`config.mk`:
```
export PLATFORM = asap7
export DESIGN_NAME = simple_param_responder
export DESIGN_NICKNAME = d
export VERILOG_FILES = /design/src/rtl/simple_param_pkg.sv /design/src/rtl/simple_commit_edge.sv /design/src/rtl/simple_param_responder.sv
export SDC_FILE = /design/constraint.sdc
export NUM_CORES = 1
export LEC_CHECK = 0
export BUFFER_PORTS_ARGS = -buffer_cell BUFx4_ASAP7_75t_R
export CORE_UTILIZATION = 35
export CORNER = TC
export CTS_CLUSTER_DIAMETER = 50
export DETAILED_ROUTE_END_ITERATION = 6
export PLACE_DENSITY_LB_ADDON = 0.1
export SKIP_LAST_GASP = 1
export SLEW_MARGIN = 15
export SYNTH_ARGS = -nofsm -noshare
export SYNTH_HDL_FRONTEND = slang
export SYNTH_SLANG_ARGS = --single-unit
export TNS_END_PERCENT = 5
```
`constraint.sdc`:
```
# times in ps, capacitances in fF
create_clock -name clk -period 750 [get_ports clk]
set_input_delay 75 -clock clk [delete_from_list [all_inputs] [get_ports clk]]
set_output_delay 75 -clock clk [all_outputs]
set_load 5 [all_outputs]
```
`src/rtl/simple_param_pkg.sv`:
```
// Shared defaults and types for the parameter-controlled shift/add responder.
package simple_param_pkg;

    localparam int DATA_W_DEF   = 8;
    localparam int SHIFT_W_DEF  = 3;
    localparam int COMMIT_CNT_W = 8;

    typedef enum logic [1:0] {
        PARAM_OPT1_F = 2'd0,
        PARAM_RSVD1  = 2'd1,
        PARAM_RSVD2  = 2'd2,
        PARAM_RSVD3  = 2'd3
    } param_addr_e;

endpackage

```
`src/rtl/simple_commit_edge.sv`:
```
// Rising-edge detector on the commit request level, with a registered one-cycle ack.
module simple_commit_edge (
    input  logic clk,
    input  logic reset,
    input  logic level,
    output logic fire,
    output logic ack
);

    logic prev;

    // Combinational so the commit lands on the same edge that sees the rise.
    assign fire = level & ~prev;

    always_ff @(posedge clk or negedge reset) begin
        if (!reset) begin
            prev <= 1'b0;
            ack  <= 1'b0;
        end else begin
            prev <= level;
            ack  <= fire;
        end
    end

endmodule

```
`src/rtl/simple_param_responder.sv`:
```
// Two-stage shift-then-saturating-add datapath with a shadowed, commit-on-edge shift parameter.
module simple_param_responder
    import simple_param_pkg::*;
#(
    parameter int DATA_W  = DATA_W_DEF,
    parameter int SHIFT_W = SHIFT_W_DEF
) (
    input  logic                    clk,
    input  logic                    reset,
    input  logic                    clk_enable,
    input  logic                    param_wr,
    input  logic [1:0]              param_addr,
    input  logic [DATA_W-1:0]       param_wdata,
    input  logic                    param_valid,
    output logic                    param_ack,
    input  logic [DATA_W-1:0]       inputArg1,
    input  logic [DATA_W-1:0]       inputArg2,
    output logic [DATA_W-1:0]       outputArg11,
    output logic                    out_valid,
    output logic [DATA_W-1:0]       opt1_active,
    output logic [COMMIT_CNT_W-1:0] commit_count
);

    logic [DATA_W-1:0] shadow;
    logic              commit;

    simple_commit_edge u_commit (
        .clk   (clk),
        .reset (reset),
        .level (param_valid),
        .fire  (commit),
        .ack   (param_ack)
    );

    // Parameter path runs every cycle; clk_enable only qualifies the datapath.
    always_ff @(posedge clk or negedge reset) begin
        if (!reset) begin
            shadow       <= '0;
            opt1_active  <= '0;
            commit_count <= '0;
        end else begin
            if (param_wr && param_addr_e'(param_addr) == PARAM_OPT1_F)
                shadow <= param_wdata;
            if (commit) begin
                opt1_active  <= shadow;
                commit_count <= commit_count + 1'b1;
            end
        end
    end

    logic [DATA_W-1:0] a1, b1;
    logic [DATA_W:0]   sum;
    logic [1:0]        vld_pipe;

    assign sum       = {1'b0, a1} + {1'b0, b1};
    assign out_valid = vld_pipe[1];

    // Stage 1 samples the live opt1_active, so a commit only affects new samples.
    always_ff @(posedge clk or negedge reset) begin
        if (!reset) begin
            a1          <= '0;
            b1          <= '0;
            outputArg11 <= '0;
            vld_pipe    <= '0;
        end else if (clk_enable) begin
            a1          <= inputArg1 >> opt1_active[SHIFT_W-1:0];
            b1          <= inputArg2;
            outputArg11 <= sum[DATA_W] ? {DATA_W{1'b1}} : sum[DATA_W-1:0];
            vld_pipe    <= {vld_pipe[0], 1'b1};
        end
    end

endmodule
```
==> results.cfg, run 1 <==
[synth]
syn_avg_cell_area_um2 = 0.150
synth_flop_cell = DFFASRHQNx1
synthCells = 268
synth_top_area_share_pct = 49.0
synth_seq_cells = 52
yosysSeqAreaShare_pct = 49.0
synth_top_cell_by_area = DFFASRHQNx1
yosys-top-cells-area = DFFASRHQNx1 (49%), AO21x1 (5.0%), INVx1 (4.7%)
ys_types = 34
synthArstFlopShare_pct = 100
yosysWarnings = 1
syn_area_um2 = 40.2

[critical_path]
startpoint = opt1_active[1]
crit_type = reg2out
r2r_slack_ps = 445
cp_max_fo = 18
setup.worst_path.end = opt1_active[1]
rr_startpoint = b1[0]
r2r_cells = 7
cp_data_required_time_ps = 675
worstPathArrival_ps = 271
start_kind = flop
regToRegEndpoint = outputArg11[6]
cp-end-kind = output pin

[clock_tree]
cts_root_buffer = BUFx4
clockBufferDepth = 2
cts_hold_buf = 0
cts-resized-gates = 0
path_clk_slew_ps = 32
h-tree-depth = 2
cts_made_buffers = 5
cts_tree = built
postCtsSetupBuffers = 0
cts_num_sinks = 52
insertion_delay_ps = 60

[drt]
avgRoutedWirePerCell_um = 1.51
viasPerCell = 5.77
dr_wl_m3_um = 339
drtIter0Drc = 75
wl_m4_um = 48
drc = 0
vias = 2596
firstDrtPassIters = 3
ant_nets = 0
wl_m2_um = 261
wl_um = 679

[sta]
fin_crit_ps = 346
fin_skew_ps = 4.18
tightestPinTransition_ps = 158
slew_headroom_pct = 50.6
fmax_ghz = 2.89
finalMaxSlewViolations = 0
fin_crit_sh_pct = 46.1
setup_tns_ps = 0
rsz0062_at_grt = no
setup_viol = 0
finalHoldViolations = 0
hold_ws_ps = 22.9

[placement]
portBuffers = 56
hpwl_um = 529
placed_area_um2 = 49.6
gp_congestion = 0.496

[status]
status = completed

[floorplan]
dieArea_um2 = 162
fp.dieH_um = 12.7
core_area_um2 = 113
ios = 57
fp-row-count = 39
fp.dieW_um = 12.7
initial_core_util_pct = 35.7

[layout]
ff_latch_area_um2 = 19.7
syn2layout_area_growth_pct = 25.9
layout-drive-gt1-share_pct = 33.6
final_area_um2 = 50.6
nFillCells = 596
multiInputGateArea_um2 = 17.7
finalNetCount = 403
diodes = 0

[global_routing]
grt_first_pass_wirelength_um = 1140
grt_pass1_vias = 2604
grt_start_max_net_pins = 53
gr-total-overflow = 0
gr-usage-all-layers_pct = 5.33

[power]
ir_drop_v = 0.00210
powerDensity_mw_per_mm2 = 5460
power.leakage_nw = 33.3

[min_path]
hp-class = in2async

[run]
maxCapViolCount = 0
## flip-flops by register name, summed over array words and instances, names as in the netlist
signal / flops
a1: 8
u_commit.ack: 1
shadow: 8
vld_pipe: 2
outputArg11: 8
b1: 8
opt1_active: 8
commit_count: 8
u_commit.prev: 1
## how the worst min path moves through the flow
stage | start | to | slack, ps | cells after the start
floorplan | reset | a1[0] | 54 | 0
global placement | outputArg11[7] | outputArg11[7] | 58 | 1
detailed placement | outputArg11[7] | outputArg11[7] | 58 | 1
CTS | param_valid | u_commit.prev | 23 | 1
global route | param_valid | u_commit.prev | 20 | 1
finish | reset | b1[5] | 23 | 1
## per-layer routing
layer / GRT usage (%) / share of wire (%) / vias up
M7: 0 / 0 / -
M3: 10.8 / 50 / 105
M6: 0 / 0 / 0
M1: - / - / 1035
M4: 2.42 / 7.1 / 36
M5: 1.99 / 4.3 / 0
M2: 11.0 / 38 / 1420
## Yosys cell counts, drive strengths merged, types with 3 or more instances
master	instances
AND2	13
AND3	12
AO21	23
AO221	4
AOI21	12
BUF	11
DFFASRHQN	52
INV	43
MAJ	3
NAND2	12
NOR2	16
OA21	6
OA211	6
OA22	6
OR2	7
OR3	5
XNOR2	13
XOR2	4
## cells in the final DEF (no fill, tap or decap), types with 7 or more instances in the layout
| cell | synthesis | final |
|---|---|---|
| AOI21x1 | 12 | 12 |
| NAND2x1 | 11 | 11 |
| TIEHIx1 | 1 | 52 |
| OR2x2 | 7 | 7 |
| AO21x1 | 23 | 23 |
| DFFASRHQNx1 | 52 | 52 |
| AND3x1 | 12 | 12 |
| NOR2x1 | 16 | 16 |
| INVx1 | 43 | 43 |
| AND2x2 | 13 | 13 |
| BUFx4 | 0 | 61 |
| XNOR2x2 | 11 | 11 |
## power by group
part / switching [mW] / total, mW / internal, mW
clock network: 0.0297 / 0.0445 / 0.0149
registers: 0.0182 / 0.113 / 0.0949
logic: 0.0576 / 0.119 / 0.0611
total: 0.106 / 0.276 / 0.171
## worst max-delay path, cell delays in order (launching register included)
cell and delay [ps]:
DFFASRHQNx1 118, INVx1 44, BUFx4 45
## cell type report
type                       count  share of cell area, %
clock inverter                 3                   1.04
inverter                      43                   3.71
tap                           78                   4.49
tie                           52                   4.49
sequential                    52                   38.9
multi-input combinational    161                   35.0
clock buffer                   5                   1.01
timing repair buffer          56                   11.3
## cell families (layout without fill, tap and decap cells)
logic type / after synthesis / in the layout / share of synthesized area, %
xor gates and xnor gates: 17 / 17 / 6.85
adders and majority gates: 4 / 4 / 1.49
other: 1 / 52 / 0.109
and+or+nand+nor: 74 / 74 / 16.9
AOI/OAI and AO/OA: 66 / 66 / 18.9
buffers and inverters: 54 / 107 / 6.74
DFF: 52 / 52 / 49.0
## through the flow
stage	setup slack (ps)	instances	util [%]	power, mW
finish	404	450	45.0	0.276
global route	390	450	45.0	0.288
CTS	403	450	45.0	0.279
detailed placement	444	442	44.1	0.236
global placement	445	442	44.1	0.235
floorplan	467	319	-	0.202
Note: power is estimated with default switching activity, not from simulation.
==> run 2, diff against run 1 <==
clock period = 330 ps   (was 750 ps; I/O delays follow)
==> run 2 against run 1 <==
Compared with the run above: the run now ends with hold timing unresolved; count of clock-buffer cells in the layout up 1; sequential cell count unchanged; die area unchanged; combinational power up 130%; critical path type is now reg2reg.
==> results.cfg, run 2 (synthesis results as in run 1) <==
[drt]
ant_nets = 0
drc = 0
wl_um = 703
viasPerCell = 5.72
drtIter0Drc = 101
vias = 2704
avgRoutedWirePerCell_um = 1.49
firstDrtPassIters = 3

[global_routing]
grt_pass1_vias = 2698
grt_first_pass_wirelength_um = 1190
grt_start_max_net_pins = 53
gr-total-overflow = 0
gr-usage-all-layers_pct = 5.55

[floorplan]
fp.dieW_um = 12.7
core_area_um2 = 113
dieArea_um2 = 162
ios = 57
fp-row-count = 39
initial_core_util_pct = 35.7
fp.dieH_um = 12.7

[clock_tree]
cts_tree = built
cts_made_buffers = 5
insertion_delay_ps = 59
clockBufferDepth = 2
h-tree-depth = 2
cts_num_sinks = 52
path_clk_slew_ps = 31
cts-resized-gates = 0
cts_root_buffer = BUFx4

[placement]
dp.cells = 446
portBuffers = 56
hpwl_um = 538
placed_area_um2 = 50.0
post-place-ws_ps = 33.1
gp_congestion = 0.503

[power]
swShare_pct = 37.1
p_total_mw = 0.642
power.leakage_nw = 35.3
p_seq_share_pct = 39.6
switching_power_mw = 0.238
p_clk_share_pct = 16.9
internal_power_mw = 0.404
combinationalPowerShare_pct = 43.5
ir_drop_v = 0.00397
powerDensity_mw_per_mm2 = 12300

[critical_path]
path_cells = OR2x2 > FAx1 > INVx1 > AO221x1 > AND2x2 > OAI21x1 > OA31x2
critPathMaxStageDelay_ps = 77
crit_slowest_cell = DFFASRHQNx1
cp-end-kind = flop
crit_type = reg2reg
start_kind = flop
worstPathArrival_ps = 344
cp_data_required_time_ps = 373
cp_max_fo = 7

[layout]
nFillCells = 631
mostFrequentLayoutCells = BUFx4 (61), DFFASRHQNx1 (52), TIEHIx1 (52)
multiInputGateArea_um2 = 17.7
fin_cells = 473
ff_latch_area_um2 = 19.7
layout-drive-gt1-share_pct = 37.5
final_common_cell = BUFx4
utilization_pct = 46.4
finalNetCount = 426
diodes = 0
syn2layout_area_growth_pct = 30.0
final_area_um2 = 52.3

[sta]
rsz0062_at_grt = no
tightestPinTransition_ps = 163
finalMaxSlewViolations = 0
setup_tns_ps = 0
finalHoldViolations = 3
hold_ws_ps = -3.88
fmax_ghz = 3.32
fin_skew_ps = 3.93
slew_headroom_pct = 49.1
fin_crit_sh_pct = 91.3
fin_crit_ps = 301
setup_ws_ps = 28.8
setup_viol = 0

[min_path]
hp-class = in2async

[run]
maxCapViolCount = 0

[status]
status = finished with violations
violations = hold timing
## run 2: power by group through the flow
stage	Clock (mW)	Combinational (mW)	Sequential [mW]
floorplan	0	0.206	0.252
CTS	0.112	0.282	0.255
global placement	0	0.277	0.259
finish	0.109	0.279	0.254
global route	0.118	0.293	0.258
detailed placement	0	0.278	0.260
## run 2: path summary, 6_finish.rpt
path                                start             end  slack [ps]  cells after the start
max                                 a1[0]  outputArg11[6]          29                      7
min                                 reset           b1[5]          -4                      2
max reg2reg                         a1[0]  outputArg11[6]          29                      7
min reg2reg                outputArg11[7]  outputArg11[7]          56                      1
max in group asynchronous           reset  opt1_active[5]         282                      2
min in group clk           param_wdata[6]       shadow[6]          13                      3
## run 2: final cells by class
type                            count  share of cell area (%)
Clock buffer                        6                    1.37
Timing Repair Buffer               79                    14.3
Tap cell                           78                    4.35
Clock inverter                      2                   0.418
Tie cell                           52                    4.35
Multi-Input combinational cell    161                    33.9
Sequential cell                    52                    37.7
Inverter                           43                    3.60
## run 2: routing by layer
metal	routed length, um	part of all wire [%]	track usage, %
M7	0	0	0
M6	0	0	0
M5	30	4.3	2.12
M4	42	6.0	2.05
M3	358	51	11.7
M2	272	39	11.3
## run 2: what timing repair did
item | 4_1_cts | 5_1_grt
endpoints found under the hold margin | 69 | 1
hold buffers | 18 | 1
setup buffers | 0 | 0
## run 2: critical path, delay by kind of cell (launching register included)
| kind | cells | cell delay, ps |
|---|---|---|
| flops | 1 | 77 |
| fa+ha+maj | 1 | 28 |
| buf+inv | 1 | 20 |
| simple gates | 2 | 59 |
| compound gates | 3 | 101 |
==> run 3, diff against run 2 <==
SYNTH_HIERARCHICAL = 1   (was not set)
SYNTH_MINIMUM_KEEP_SIZE = 0   (was not set)
==> run 3 against run 2 <==
Compared with the run above: final area decreased by 1.1%; fmax increased by 5.6%; count of clock-buffer cells in the layout decreased by 1; total power decreased by 1.5%; via count decreased by 2.7%; worst hold slack improved by 13 ps; synthesized cell count increased by 0.37%; the flow now finishes without violations; final cell count decreased by 0.42%; core utilization decreased by 0.30 points; critical endpoint unchanged; wire length decreased by 3.4%.
==> results.cfg, run 3 <==
[status]
status = completed

[placement]
hpwl_um = 511
post-place-ws_ps = 48.0
gp_congestion = 0.526
portBuffers = 56

[critical_path]
rr_startpoint = b1[1]
regToRegEndpoint = outputArg11[6]
worst-path-buf-inv = 1
r2r_cells = 6
crit_slowest_cell = DFFASRHQNx1
cp-end-kind = flop
cp_data_required_time_ps = 373
start_kind = flop
critPathMaxStageDelay_ps = 80
r2r_slack_ps = 45
worstPathArrival_ps = 328
path_delay_family = compound AO/OA/AOI/OAI gates
crit_type = reg2reg
path_cells = FAx1 > INVx1 > AO221x1 > AND2x2 > OAI21x1 > OA31x2
cp_max_fo = 7

[synth]
yosys-top-cells-area = DFFASRHQNx1 (49%), AO21x1 (5.5%), INVx1 (4.7%)
synth_top_cell_by_area = DFFASRHQNx1
synth_xor_xnor_area_share_pct = 6.88
synthCells = 269
synth-compound-area-share_pct = 18.6
yosys.area_share.adder_pct = 1.49
synthArstFlopShare_pct = 100
synth_common_cells = DFFASRHQNx1 (52), INVx1 (43), AO21x1 (25)
synth_top_area_share_pct = 49.2
synth_seq_cells = 52
synth_most_common_cell = DFFASRHQNx1
yosysSeqAreaShare_pct = 49.2
yosysWarnings = 33
syn_area_um2 = 40.1
ys_types = 35
syn_avg_cell_area_um2 = 0.149
synthSimpleGateAreaFrac_pct = 16.5
synth_comb_area_leader = compound AO/OA/AOI/OAI gates
synth_flop_cell = DFFASRHQNx1

[sta]
setup_tns_ps = 0
fin_crit_ps = 285
fin_crit_sh_pct = 86.4
hold_ws_ps = 9.58
slew_headroom_pct = 58.2
setup_viol = 0
tightestPinTransition_ps = 134
fmax_ghz = 3.51
fin_skew_ps = 3.91
finalMaxSlewViolations = 0
rsz0062_at_grt = no
setup_ws_ps = 44.8
finalHoldViolations = 0

[clock_tree]
cts_hold_buf = 19
h-tree-depth = 2
path_clk_slew_ps = 28
insertion_delay_ps = 59
clockBufferDepth = 2
cts_num_sinks = 52
cts-resized-gates = 0
cts_tree = built
cts_root_buffer = BUFx4
postCtsSetupBuffers = 0
cts_made_buffers = 5

[floorplan]
fp-row-count = 39
initial_core_util_pct = 35.8
ios = 57
fp.dieW_um = 12.7
core_area_um2 = 112
fp.dieH_um = 12.7
dieArea_um2 = 161

[layout]
layout-drive-gt1-share_pct = 39.2
ff_latch_area_um2 = 19.7
nFillCells = 616
syn2layout_area_growth_pct = 29.0
diodes = 0
final_common_cell = BUFx4
finalNetCount = 426
mostFrequentLayoutCells = BUFx4 (61), DFFASRHQNx1 (52), TIEHIx1 (52)
multiInputGateArea_um2 = 17.4

[drt]
wl_um = 679
avgRoutedWirePerCell_um = 1.44
viasPerCell = 5.59
ant_nets = 0
firstDrtPassIters = 3
vias = 2632
drtIter0Drc = 51
drc = 0

[global_routing]
use_m4_pct = 2.83
busiest_layer = M2
grt_first_pass_wirelength_um = 1170
grt_pass1_vias = 2611
gr-usage-all-layers_pct = 5.46
gr-total-overflow = 0
m2_usage_pct = 11.5
grt_start_max_net_pins = 53
use_m3_pct = 10.7

[min_path]
hp-class = in2async

[power]
powerDensity_mw_per_mm2 = 12200
ir_drop_v = 0.00405
power.leakage_nw = 34.7
p_total_mw = 0.632

[run]
maxCapViolCount = 0
-- run 3: area by class of cell --
type                            count  share of cell area, %
Clock buffer                        5                  0.988
Clock inverter                      1                  0.141
Multi-Input combinational cell    160                   33.7
Inverter                           44                   3.75
Tie cell                           52                   4.40
Tap cell                           78                   4.40
Timing Repair Buffer               79                   14.4
Sequential cell                    52                   38.1
-- run 3: worst max path at each step --
stage | from | endpoint | slack, ps | cells past startpoint
3_3_place_gp | a1[0] | outputArg11[6] | 50 | 7
2_1_floorplan | b1[0] | outputArg11[6] | 47 | 7
5_1_grt | b1[1] | outputArg11[6] | 29 | 6
3_5_place_dp | b1[1] | outputArg11[6] | 48 | 6
6_report | b1[1] | outputArg11[6] | 45 | 6
4_1_cts | b1[1] | outputArg11[6] | 43 | 6
-- run 3: per-stage QoR --
| stage | instances | cell area [um^2] | util, % |
|---|---|---|---|
| 2_1_floorplan | 319 | 42.3 | - |
| 3_3_place_gp | 446 | 49.7 | 44.4 |
| 3_5_place_dp | 446 | 49.7 | 44.4 |
| 4_1_cts | 471 | 51.7 | 46.1 |
| 5_1_grt | 471 | 51.7 | 46.1 |
| 6_report | 471 | 51.7 | 46.1 |
-- run 3: metal layers --
layer	share of wire (%)	routed length [um]
M7	0	0
M6	0	0
M5	3.8	26
M4	8.8	60
M3	47	320
M2	40	271
-- run 3: power by group --
part	total [mW]	internal, mW	switching (mW)
logic	0.293	0.152	0.141
clock network	0.0855	0.0291	0.0564
registers	0.254	0.218	0.0357
-- run 3: cell families after synthesis --
| group | after synthesis |
|---|---|
| AND/OR/NAND/NOR | 73 |
| AO/OA/AOI/OAI | 66 |
| buffers and inverters | 55 |
| flip-flops | 52 |
| XOR/XNOR | 17 |
| adder cells (fa/ha/maj) | 4 |
| other | 2 |
